==> config.mk <==
export PLATFORM = asap7
export DESIGN_NAME = sweep_acq_ctrl_multi
export DESIGN_NICKNAME = d
export VERILOG_FILES = /design/src/rtl/sweep_acq_pkg.sv /design/src/rtl/sweep_dac_stepper.sv /design/src/rtl/sweep_acq_ctrl_multi.sv
export SDC_FILE = /design/constraint.sdc
export NUM_CORES = 1
export LEC_CHECK = 0
export ABC_AREA = 1
export BUFFER_PORTS_ARGS = -buffer_cell BUFx2_ASAP7_75t_R
export CAP_MARGIN = 20
export CORE_MARGIN = 1.5
export CORE_UTILIZATION = 40
export CORNER = TC
export CTS_BUF_LIST = BUFx2_ASAP7_75t_R BUFx4_ASAP7_75t_R BUFx8_ASAP7_75t_R
export DETAILED_ROUTE_END_ITERATION = 8
export PLACE_DENSITY = 0.61
export SYNTH_ARGS = -nofsm -noshare
export SYNTH_HDL_FRONTEND = slang
export SYNTH_SLANG_ARGS = --single-unit
==> constraint.sdc <==
# times in ps, capacitances in fF
create_clock -name Clk -period 555 [get_ports Clk]
set_clock_uncertainty 20 [all_clocks]
set_input_delay 55.5 -clock Clk [delete_from_list [all_inputs] [get_ports Clk]]
set_output_delay 55.5 -clock Clk [all_outputs]
set_load 5 [all_outputs]
==> src/rtl/sweep_acq_pkg.sv <==
// Shared state encoding and framing constants for the multi-DAC S-curve sweep controller.
package sweep_acq_pkg;

  typedef enum logic [2:0] {
    ST_IDLE     = 3'd0,
    ST_LOAD_SC  = 3'd1,
    ST_WAIT_CFG = 3'd2,
    ST_HEADER   = 3'd3,
    ST_ACQ      = 3'd4,
    ST_DRAIN    = 3'd5,
    ST_NEXT     = 3'd6,
    ST_DONE     = 3'd7
  } state_e;

  localparam logic [3:0] HDR_TAG = 4'hA;
  localparam logic [3:0] TRL_TAG = 4'hF;
  localparam logic [2:0] DRAIN_IDLE = 3'd4;

endpackage

==> src/rtl/sweep_dac_stepper.sv <==
// Holds the sweep limits and step, the current DAC value, and a registered
// flag telling whether the current value is the last point of the sweep.
module sweep_dac_stepper #(
  parameter int DAC_WIDTH = 10
) (
  input  logic                 clk,
  input  logic                 rst_n,
  input  logic                 load,
  input  logic                 advance,
  input  logic [DAC_WIDTH-1:0] start_dac,
  input  logic [DAC_WIDTH-1:0] end_dac,
  input  logic [DAC_WIDTH-1:0] step,
  output logic [DAC_WIDTH-1:0] dac,
  output logic                 last_point
);

  logic [DAC_WIDTH-1:0] dac_d, dac_q, end_d, end_q, step_d, step_q;
  logic                 last_d, last_q;
  logic [DAC_WIDTH:0]   sum_s;

  // The extra adder bit makes an overflowing step compare greater than any end value.
  always_comb begin
    dac_d  = dac_q;
    end_d  = end_q;
    step_d = step_q;
    sum_s  = {1'b0, dac_q} + {1'b0, step_q};
    last_d = (sum_s > {1'b0, end_q});
    if (load) begin
      dac_d  = start_dac;
      end_d  = end_dac;
      step_d = (step == '0) ? {{(DAC_WIDTH-1){1'b0}}, 1'b1} : step;
    end else if (advance) begin
      dac_d = sum_s[DAC_WIDTH-1:0];
    end else begin
      dac_d = dac_q;
    end
  end

  always_ff @(posedge clk or negedge rst_n) begin
    if (!rst_n) begin
      dac_q  <= '0;
      end_q  <= '0;
      step_q <= '0;
      last_q <= 1'b0;
    end else begin
      dac_q  <= dac_d;
      end_q  <= end_d;
      step_q <= step_d;
      last_q <= last_d;
    end
  end

  assign dac        = dac_q;
  assign last_point = last_q;

endmodule

==> src/rtl/sweep_acq_ctrl_multi.sv <==
// Sweeps one selectable threshold DAC, reloading slow control and running one
// acquisition per point while streaming header, FIFO data and trailer words.
module sweep_acq_ctrl_multi
  import sweep_acq_pkg::*;
#(
  parameter int DAC_WIDTH     = 10,
  parameter int NUM_DAC       = 3,
  parameter int DATA_WIDTH    = 16,
  parameter int PKG_CNT_WIDTH = 16,
  parameter int CFG_TIMEOUT   = 4096,
  localparam int SEL_W        = $clog2(NUM_DAC)
) (
  input  logic                     Clk,
  input  logic                     reset_n,
  input  logic                     SweepStart,
  input  logic                     SweepAbort,
  input  logic [SEL_W-1:0]         DACSelect,
  input  logic [DAC_WIDTH-1:0]     StartDAC,
  input  logic [DAC_WIDTH-1:0]     EndDAC,
  input  logic [DAC_WIDTH-1:0]     DACStep,
  input  logic [PKG_CNT_WIDTH-1:0] MaxPackageNumber,
  input  logic                     ParallelData_en,
  input  logic                     MicrorocConfigDone,
  input  logic [DATA_WIDTH-1:0]    SweepACQFifoData,
  input  logic                     SweepACQFifoEmpty,
  input  logic                     SweepACQData_afull,
  output logic [DAC_WIDTH-1:0]     OutDAC,
  output logic [SEL_W-1:0]         OutDACSelect,
  output logic                     LoadSCParameter,
  output logic                     SingleACQStart,
  output logic                     SweepACQFifoData_rden,
  output logic [DATA_WIDTH-1:0]    SweepACQData,
  output logic                     SweepACQData_en,
  output logic                     OneDACDone,
  output logic                     ACQDone,
  output logic                     SweepBusy,
  output logic                     CfgTimeoutErr
);

  localparam int TMO_W = $clog2(CFG_TIMEOUT) + 1;

  state_e                   state_d, state_q;
  logic [SEL_W-1:0]         sel_d, sel_q;
  logic [PKG_CNT_WIDTH-1:0] max_d, max_q, pkg_d, pkg_q, pkg_inc_s;
  logic [TMO_W-1:0]         tmo_d, tmo_q;
  logic [2:0]               idle_d, idle_q;
  logic [DATA_WIDTH-1:0]    word_d, word_q, hdr_s, trl_s;
  logic load_sc_d, load_sc_q, acq_start_d, acq_start_q, one_done_d, one_done_q;
  logic acq_done_d, acq_done_q, busy_d, busy_q, err_d, err_q, word_en_d, word_en_q;
  logic rd_pend_q, rden_s, step_load_s, step_adv_s, last_point_s;
  logic [DAC_WIDTH-1:0] dac_s;

  sweep_dac_stepper #(.DAC_WIDTH(DAC_WIDTH)) u_stepper (
    .clk        (Clk),
    .rst_n      (reset_n),
    .load       (step_load_s),
    .advance    (step_adv_s),
    .start_dac  (StartDAC),
    .end_dac    (EndDAC),
    .step       (DACStep),
    .dac        (dac_s),
    .last_point (last_point_s)
  );

  assign rden_s = ((state_q == ST_ACQ) || (state_q == ST_DRAIN)) &&
                  !SweepACQFifoEmpty && !SweepACQData_afull;

  always_comb begin
    hdr_s = '0;
    hdr_s[DATA_WIDTH-1 -: 4] = HDR_TAG;
    hdr_s[SEL_W+DAC_WIDTH-1:0] = {sel_q, dac_s};
    trl_s = '0;
    trl_s[DATA_WIDTH-1 -: 4] = TRL_TAG;
    if (ParallelData_en && (pkg_q != max_q)) begin
      pkg_inc_s = pkg_q + PKG_CNT_WIDTH'(1);
    end else begin
      pkg_inc_s = pkg_q;
    end
  end

  always_comb begin
    state_d     = state_q;
    sel_d       = sel_q;
    max_d       = max_q;
    pkg_d       = pkg_q;
    tmo_d       = tmo_q;
    idle_d      = idle_q;
    err_d       = err_q;
    word_d      = word_q;
    load_sc_d   = 1'b0;
    one_done_d  = 1'b0;
    acq_done_d  = 1'b0;
    word_en_d   = 1'b0;
    step_load_s = 1'b0;
    step_adv_s  = 1'b0;
    case (state_q)
      ST_IDLE: begin
        if (SweepStart) begin
          err_d       = 1'b0;
          sel_d       = DACSelect;
          max_d       = (MaxPackageNumber == '0) ? PKG_CNT_WIDTH'(1) : MaxPackageNumber;
          step_load_s = 1'b1;
          state_d     = ST_LOAD_SC;
        end else begin
          state_d = ST_IDLE;
        end
      end
      ST_LOAD_SC: begin
        load_sc_d = 1'b1;
        tmo_d     = '0;
        state_d   = ST_WAIT_CFG;
      end
      ST_WAIT_CFG: begin
        if (SweepAbort) begin
          state_d = ST_DONE;
        end else if (MicrorocConfigDone) begin
          state_d = ST_HEADER;
        end else if (tmo_q == TMO_W'(CFG_TIMEOUT - 1)) begin
          err_d   = 1'b1;
          state_d = ST_DONE;
        end else begin
          tmo_d = tmo_q + TMO_W'(1);
        end
      end
      ST_HEADER: begin
        pkg_d = '0;
        if (!SweepACQData_afull) begin
          word_en_d = 1'b1;
          word_d    = hdr_s;
          state_d   = ST_ACQ;
        end else begin
          state_d = ST_HEADER;
        end
      end
      ST_ACQ: begin
        pkg_d  = pkg_inc_s;
        idle_d = 3'd0;
        if ((pkg_inc_s == max_q) || SweepAbort) begin
          state_d = ST_DRAIN;
        end else begin
          state_d = ST_ACQ;
        end
      end
      // A read issued last cycle still owes a word, so it breaks the idle run.
      ST_DRAIN: begin
        if (SweepACQFifoEmpty && !rd_pend_q) begin
          if (idle_q == DRAIN_IDLE - 3'd1) begin
            idle_d  = 3'd0;
            state_d = ST_NEXT;
          end else begin
            idle_d = idle_q + 3'd1;
          end
        end else begin
          idle_d = 3'd0;
        end
      end
      ST_NEXT: begin
        one_done_d = 1'b1;
        if (SweepAbort || last_point_s) begin
          state_d = ST_DONE;
        end else begin
          step_adv_s = 1'b1;
          state_d    = ST_LOAD_SC;
        end
      end
      ST_DONE: begin
        if (!SweepACQData_afull) begin
          word_en_d  = 1'b1;
          word_d     = trl_s;
          acq_done_d = 1'b1;
          state_d    = ST_IDLE;
        end else begin
          state_d = ST_DONE;
        end
      end
      default: begin
        state_d = ST_IDLE;
      end
    endcase
    acq_start_d = (state_d == ST_ACQ);
    busy_d      = (state_d != ST_IDLE);
  end

  always_ff @(posedge Clk or negedge reset_n) begin
    if (!reset_n) begin
      state_q     <= ST_IDLE;
      sel_q       <= '0;
      max_q       <= '0;
      pkg_q       <= '0;
      tmo_q       <= '0;
      idle_q      <= 3'd0;
      err_q       <= 1'b0;
      word_q      <= '0;
      load_sc_q   <= 1'b0;
      acq_start_q <= 1'b0;
      one_done_q  <= 1'b0;
      acq_done_q  <= 1'b0;
      busy_q      <= 1'b0;
      word_en_q   <= 1'b0;
      rd_pend_q   <= 1'b0;
    end else begin
      state_q     <= state_d;
      sel_q       <= sel_d;
      max_q       <= max_d;
      pkg_q       <= pkg_d;
      tmo_q       <= tmo_d;
      idle_q      <= idle_d;
      err_q       <= err_d;
      word_q      <= word_d;
      load_sc_q   <= load_sc_d;
      acq_start_q <= acq_start_d;
      one_done_q  <= one_done_d;
      acq_done_q  <= acq_done_d;
      busy_q      <= busy_d;
      word_en_q   <= word_en_d;
      rd_pend_q   <= rden_s;
    end
  end

  // FIFO words arrive one cycle after the strobe and bypass the framing register.
  assign SweepACQData          = rd_pend_q ? SweepACQFifoData : word_q;
  assign SweepACQData_en       = rd_pend_q | word_en_q;
  assign SweepACQFifoData_rden = rden_s;
  assign OutDAC                = dac_s;
  assign OutDACSelect          = sel_q;
  assign LoadSCParameter       = load_sc_q;
  assign SingleACQStart        = acq_start_q;
  assign OneDACDone            = one_done_q;
  assign ACQDone               = acq_done_q;
  assign SweepBusy             = busy_q;
  assign CfgTimeoutErr         = err_q;

endmodule
==> results.cfg, run 1 <==
[detailed_routing]
vias = 7473
wl_um = 2190
drc = 0
wl_m2_um = 836
wire_per_inst_um = 1.84
highest_layer = M5
drt.antenna.violating_nets = 0
wl_m4_um = 153
via_per_inst = 6.27
wl_m3_um = 1120
drt_iter0_markers = 167
first_pass_iters = 4

[status]
outcome = finished, final reports clean

[floorplanning]
die_w_um = 19.2
num_rows = 59
initial_core_util_pct = 40.6
dieArea_um2 = 367
fp.coreArea_um2 = 257
die-height_um = 19.2
pin_count = 108

[timing]
finalSetupTns_ps = 0
report.final.setup_viol = 0
maxSlewHeadroom_pct = 26.0
slew_viol_final = 0
hold_viol_final = 0
worstMarginPinSlew_ps = 237
fmax_mhz = 2290
rsz0062_at_grt = false
period_minus_slack_ps = 436
period_share_pct = 78.6

[grt]
grt_pass1_vias = 7257
grt_overflow = 0
track_usage_pct = 7.29
grt_max_degree = 84
grt_pass1_wl_um = 3510

[pwr]
p_total_uw = 1400
leakage_uw = 0.0841
ir_worst_vdd_mv = 4.31
power_density_nw_per_um2 = 11000

[cts]
numCtsBuffers = 9
path_clk_slew_ps = 33
cts_root_buf = BUFx4
numClockSinks = 106
cts_tree = built
cts_resized = 0
insertion_delay_ps = 70
cts_max_path_buffers = 2
h-tree-depth = 3

[synthesis]
ys_seq_elements = 106
yosysSeqAreaShare_pct = 38.5
synthCells = 775
post_synth.cell_area_avg_um2 = 0.135
yosysWarnings = 1
synthDistinctLibCells = 44
netlist_area_um2 = 104

[layout]
final_layout_size_suffix_gt1_share_pct = 32.1
final_cell_mix = 199 x BUFx2, 130 x NOR2x1, 109 x INVx1
nNetsFinal = 1142
diodes = 0
final_common_cell = BUFx2
synthToLayoutAreaGrowth_pct = 21.8

[worst_hold_path]
hp-class = in2reg

[job]
drv_cap = 0

[worst_setup_path]
path_max_fanout = 15
cpMostUsedCell = NOR2x2
path_class = reg2reg
required_ps = 585
path_cells = XOR2x2 > NOR2x2 > NAND2x2 > NOR2x2 > AOI21x1 > NAND2x2 > XOR2x2 > NOR2x2 > NAND2x1 > NOR2x1 > AOI21x1 > OAI21x1 > NOR3x2
end_kind = register
cp_slowest_cell = DFFASRHQNx1
crit_arrival_ps = 466
cp-start-kind = register
critPathMaxStageDelay_ps = 87

[place]
place_congestion = 0.542
place.port_buffers = 107
dp_hpwl_um = 1690
==> sequential cells by signal, summed over array words and instances (netlist names), 2 cells and up <==
register	flops
u_stepper.end_q	10
u_stepper.dac	10
pkg_q	16
idle_q	3
word_q	14
max_q	16
u_stepper.step_q	10
OutDACSelect	2
tmo_q	13
state_q	3
==> worst max-delay path, delay by kind of cell (launching register included) <==
family / cells / cell delay [ps]
and+or+nand+nor: 8 / 141
AOI/OAI and AO/OA: 3 / 74
xor gates and xnor gates: 2 / 91
DFF: 1 / 87
==> metal layers <==
layer | up-vias | global-route usage (%)
M1 | 2981 | -
M2 | 4070 | 15.8
M3 | 345 | 15.6
M4 | 77 | 2.26
M5 | 0 | 1.74
M6 | 0 | 0
M7 | - | 0
==> logic make-up after synthesis <==
kind of cell	Yosys count	synth area share, %
other	1	0.0419
AOI/OAI and AO/OA	190	19.1
adders and majority gates	2	0.321
DFF	106	38.5
and+or+nand+nor	281	26.0
buffers and inverters	136	6.88
xor gates and xnor gates	59	9.16
==> metrics by stage <==
| step | hold WS (ps) | area [µm²] | utilization, % | cells | worst slack [ps] |
|---|---|---|---|---|---|
| floorplan | 14.3 | 109 | - | 880 | 144 |
| global placement | 38.2 | 118 | 46.0 | 1083 | 126 |
| detailed placement | 37.8 | 118 | 46.0 | 1083 | 122 |
| CTS | 0.0315 | 127 | 49.3 | 1186 | 121 |
| global route | 0.119 | 127 | 49.5 | 1191 | 104 |
| finish | 4.78 | 127 | 49.5 | 1191 | 119 |
==> final timing paths <==
check / from / endpoint / slack, ps / depth (start not counted)
setup / recovery: pkg_q[1] / SingleACQStart / 119 / 13
hold / removal: DACStep[2] / u_stepper.step_q[2] / 5 / 3
setup reg to reg: pkg_q[1] / SingleACQStart / 119 / 13
hold reg to reg: tmo_q[3] / tmo_q[3] / 36 / 1
max in group asynchronous: reset_n / u_stepper.dac[6] / 431 / 4
min in group asynchronous: reset_n / max_q[7] / 13 / 4
==> synthesized netlist by cell type (all sizes together) <==
cell / number / area share (%)
NAND3: 6 / 0.92
OA211: 1 / 0.11
AO32: 18 / 2.0
AO221: 7 / 0.98
AOI21: 30 / 3.3
AO22: 4 / 0.50
DFFASRHQN: 106 / 38
AND4: 3 / 0.29
OA21: 20 / 2.0
FA: 1 / 0.20
OR3: 5 / 0.42
OR2: 1 / 0.084
OR4: 5 / 0.50
NOR2: 138 / 12
NOR3: 7 / 1.2
OR5: 5 / 0.56
XNOR2: 13 / 2.1
INV: 111 / 4.7
XOR2: 46 / 7.1
AOI22: 5 / 0.70
BUF: 25 / 2.2
AND2: 28 / 2.4
NAND2: 63 / 5.7
AND3: 20 / 1.9
MAJ: 1 / 0.13
TIEHI: 1 / 0.042
OAI22: 4 / 0.56
AO21: 83 / 7.0
OAI21: 18 / 2.0
==> power by group <==
| group | switching [µW] | leakage [µW] | internal, µW | total (µW) |
|---|---|---|---|---|
| combinational | 501 | 0.0649 | 394 | 896 |
| clock | 85.0 | 0.00205 | 38.4 | 123 |
| sequential | 84.6 | 0.0171 | 300 | 385 |
==> layout make-up <==
class / count / area (µm²)
Fill cell: 1398 / 130
Multi-Input combinational cell: 532 / 57.1
Sequential cell: 106 / 40.2
Timing Repair Buffer: 203 / 15.0
Inverter: 111 / 4.88
Tie cell: 106 / 4.64
Tap cell: 118 / 3.44
Clock inverter: 6 / 1.12
Clock buffer: 9 / 0.919
==> what timing repair did <==
| item | CTS | global route |
|---|---|---|
| setup buffers | 0 | 0 |
| hold endpoints to repair | 89 | 10 |
| hold buffers | 88 | 5 |
No activity file was read; power rests on OpenSTA's default activity.
==> run 2: changes to the inputs <==
- PLACE_DENSITY: 0.61 -> 0.63
- clock period: 555 -> 391 ps (I/O delays scaled with it)
==> run 2 against run 1 <==
Compared with the run above:
- the run now ends with negative setup slack unresolved
- power up 58%
- maximum frequency up 11%
- flip-flop and latch count unchanged
- cell count up 11%
- wire length up 7.3%
- clock power up 50%
- register-to-register slack worse by 120 ps
- largest power group unchanged
==> results.cfg, run 2 (same netlist as run 1, synthesis figures left out) <==
[layout]
final_layout_size_suffix_gt1_share_pct = 40.0
synthToLayoutAreaGrowth_pct = 32.7
final_common_cell = BUFx2
reg_top3 = max_q x16, pkg_q x16, word_q x14
final_cells = 1327
final_cell_mix = 253 x BUFx2, 128 x NOR2x1, 108 x INVx1
nNetsFinal = 1277
diodes = 0
stdcell_area_um2 = 139

[timing]
period_minus_slack_ps = 391
slew_viol_final = 0
rsz0062_at_grt = true
fmax_mhz = 2560
report.final.setup_viol = 1
worstMarginPinSlew_ps = 239
hold_slack_ps = 3.91
hold_viol_final = 0
period_share_pct = 100
maxSlewHeadroom_pct = 25.2
worst_slack_ps = -0.134

[cts]
path_clk_slew_ps = 35
numClockSinks = 106
cts_root_buf = BUFx4
cts_tree = built
numCtsBuffers = 9
insertion_delay_ps = 72
cts_max_path_buffers = 2
h-tree-depth = 3

[worst_setup_path]
crit_arrival_ps = 423
startpoint = pkg_q[1]
worst_r2r_path_depth = 14
cp-start-kind = register
r2r_setup_slack_ps = -0.1
path_class = reg2reg
required_ps = 423
path_max_fanout = 5
critPathCapture = SingleACQStart
regToRegStartpoint = pkg_q[1]
r2r-end = SingleACQStart
end_kind = register

[detailed_routing]
drt_iter0_markers = 155
drc = 0
drt.antenna.violating_nets = 0
vias = 8185
wl_m2_um = 952
wl_m4_um = 229
first_pass_iters = 4
wl_um = 2350
via_per_inst = 6.17
wire_per_inst_um = 1.77
wl_m3_um = 1110

[grt]
grt_max_degree = 83
grt_pass1_wl_um = 3770
track_usage_pct = 7.83
grt_overflow = 0
grt_pass1_vias = 7599

[pwr]
ir_worst_vdd_mv = 4.95
leakage_uw = 0.101
p_total_uw = 2210
power_density_nw_per_um2 = 16000

[floorplanning]
initial_core_util_pct = 40.6
fp.coreArea_um2 = 257
num_rows = 59
dieArea_um2 = 367
pin_count = 108
die_w_um = 19.2
die-height_um = 19.2

[place]
place_inst = 1154
dpl_cell_area_um2 = 125
place_congestion = 0.568
place.port_buffers = 107
pre_cts_ws_ps = -0.219
dp_hpwl_um = 1800

[worst_hold_path]
hp-class = in2reg
whs_path_depth = 4

[job]
drv_cap = 0

[status]
outcome = finished, violations left
violations = negative setup slack
run 2: worst min-delay path by stage:
stage | startpoint | to
6_report | StartDAC[2] | u_stepper.dac[2]
5_1_grt | StartDAC[2] | u_stepper.dac[2]
4_1_cts | StartDAC[2] | u_stepper.dac[2]
3_5_place_dp | word_q[13] | word_q[13]
3_3_place_gp | reset_n | pkg_q[12]
2_1_floorplan | reset_n | ACQDone
run 2: stage by stage:
stage	utilization, %	TNS [ps]
after floorplan	-	-14.1
after global placement	48.6	0
after detailed placement	48.6	-0.219
after CTS	53.6	-0.501
after global routing	53.9	-28.9
final	53.9	-0.134
run 2: layer usage:
metal / part of all wire, % / GRT usage (%)
M4: 9.7 / 2.46
M3: 47 / 15.2
M2: 41 / 19.0
M6: 0 / 0
M5: 2.6 / 1.63
M7: 0 / 0
run 2: final cells by class:
class,count,area (µm²)
sequential,106,40.2
inverter,111,4.90
tie,106,4.64
clock buffer,9,0.919
fill,1404,119
multi-input combinational,532,57.3
timing repair buffer,338,26.3
clock inverter,7,1.01
tap,118,3.44
run 2: where the power goes:
group	internal [µW]	switching, µW
clock	55.7	128
sequential	426	107
combinational	723	775
run 2: critical path, stage by stage (launching register included):
cell         delay [ps]
DFFASRHQNx1          79
XOR2x2               47
NOR2x2               14
NAND2x2              13
NOR2x2               19
BUFx3                26
AOI21x1              22
XOR2x2               35
NAND2x2              15
NOR2x2               10
NAND2x1              13
NOR2x1               13
AOI21x1              14
OAI21x1              18
NOR3x2               12
run 2: what timing repair did:
item / 4_1_cts / 5_1_grt
gates resized for setup: 0 / 5
setup endpoints to repair: 2 / 7
hold endpoints to repair: 102 / 1
setup buffers: 2 / 7
gates cloned: 0 / 1
hold buffers: 146 / 1
pin swaps: 3 / 15
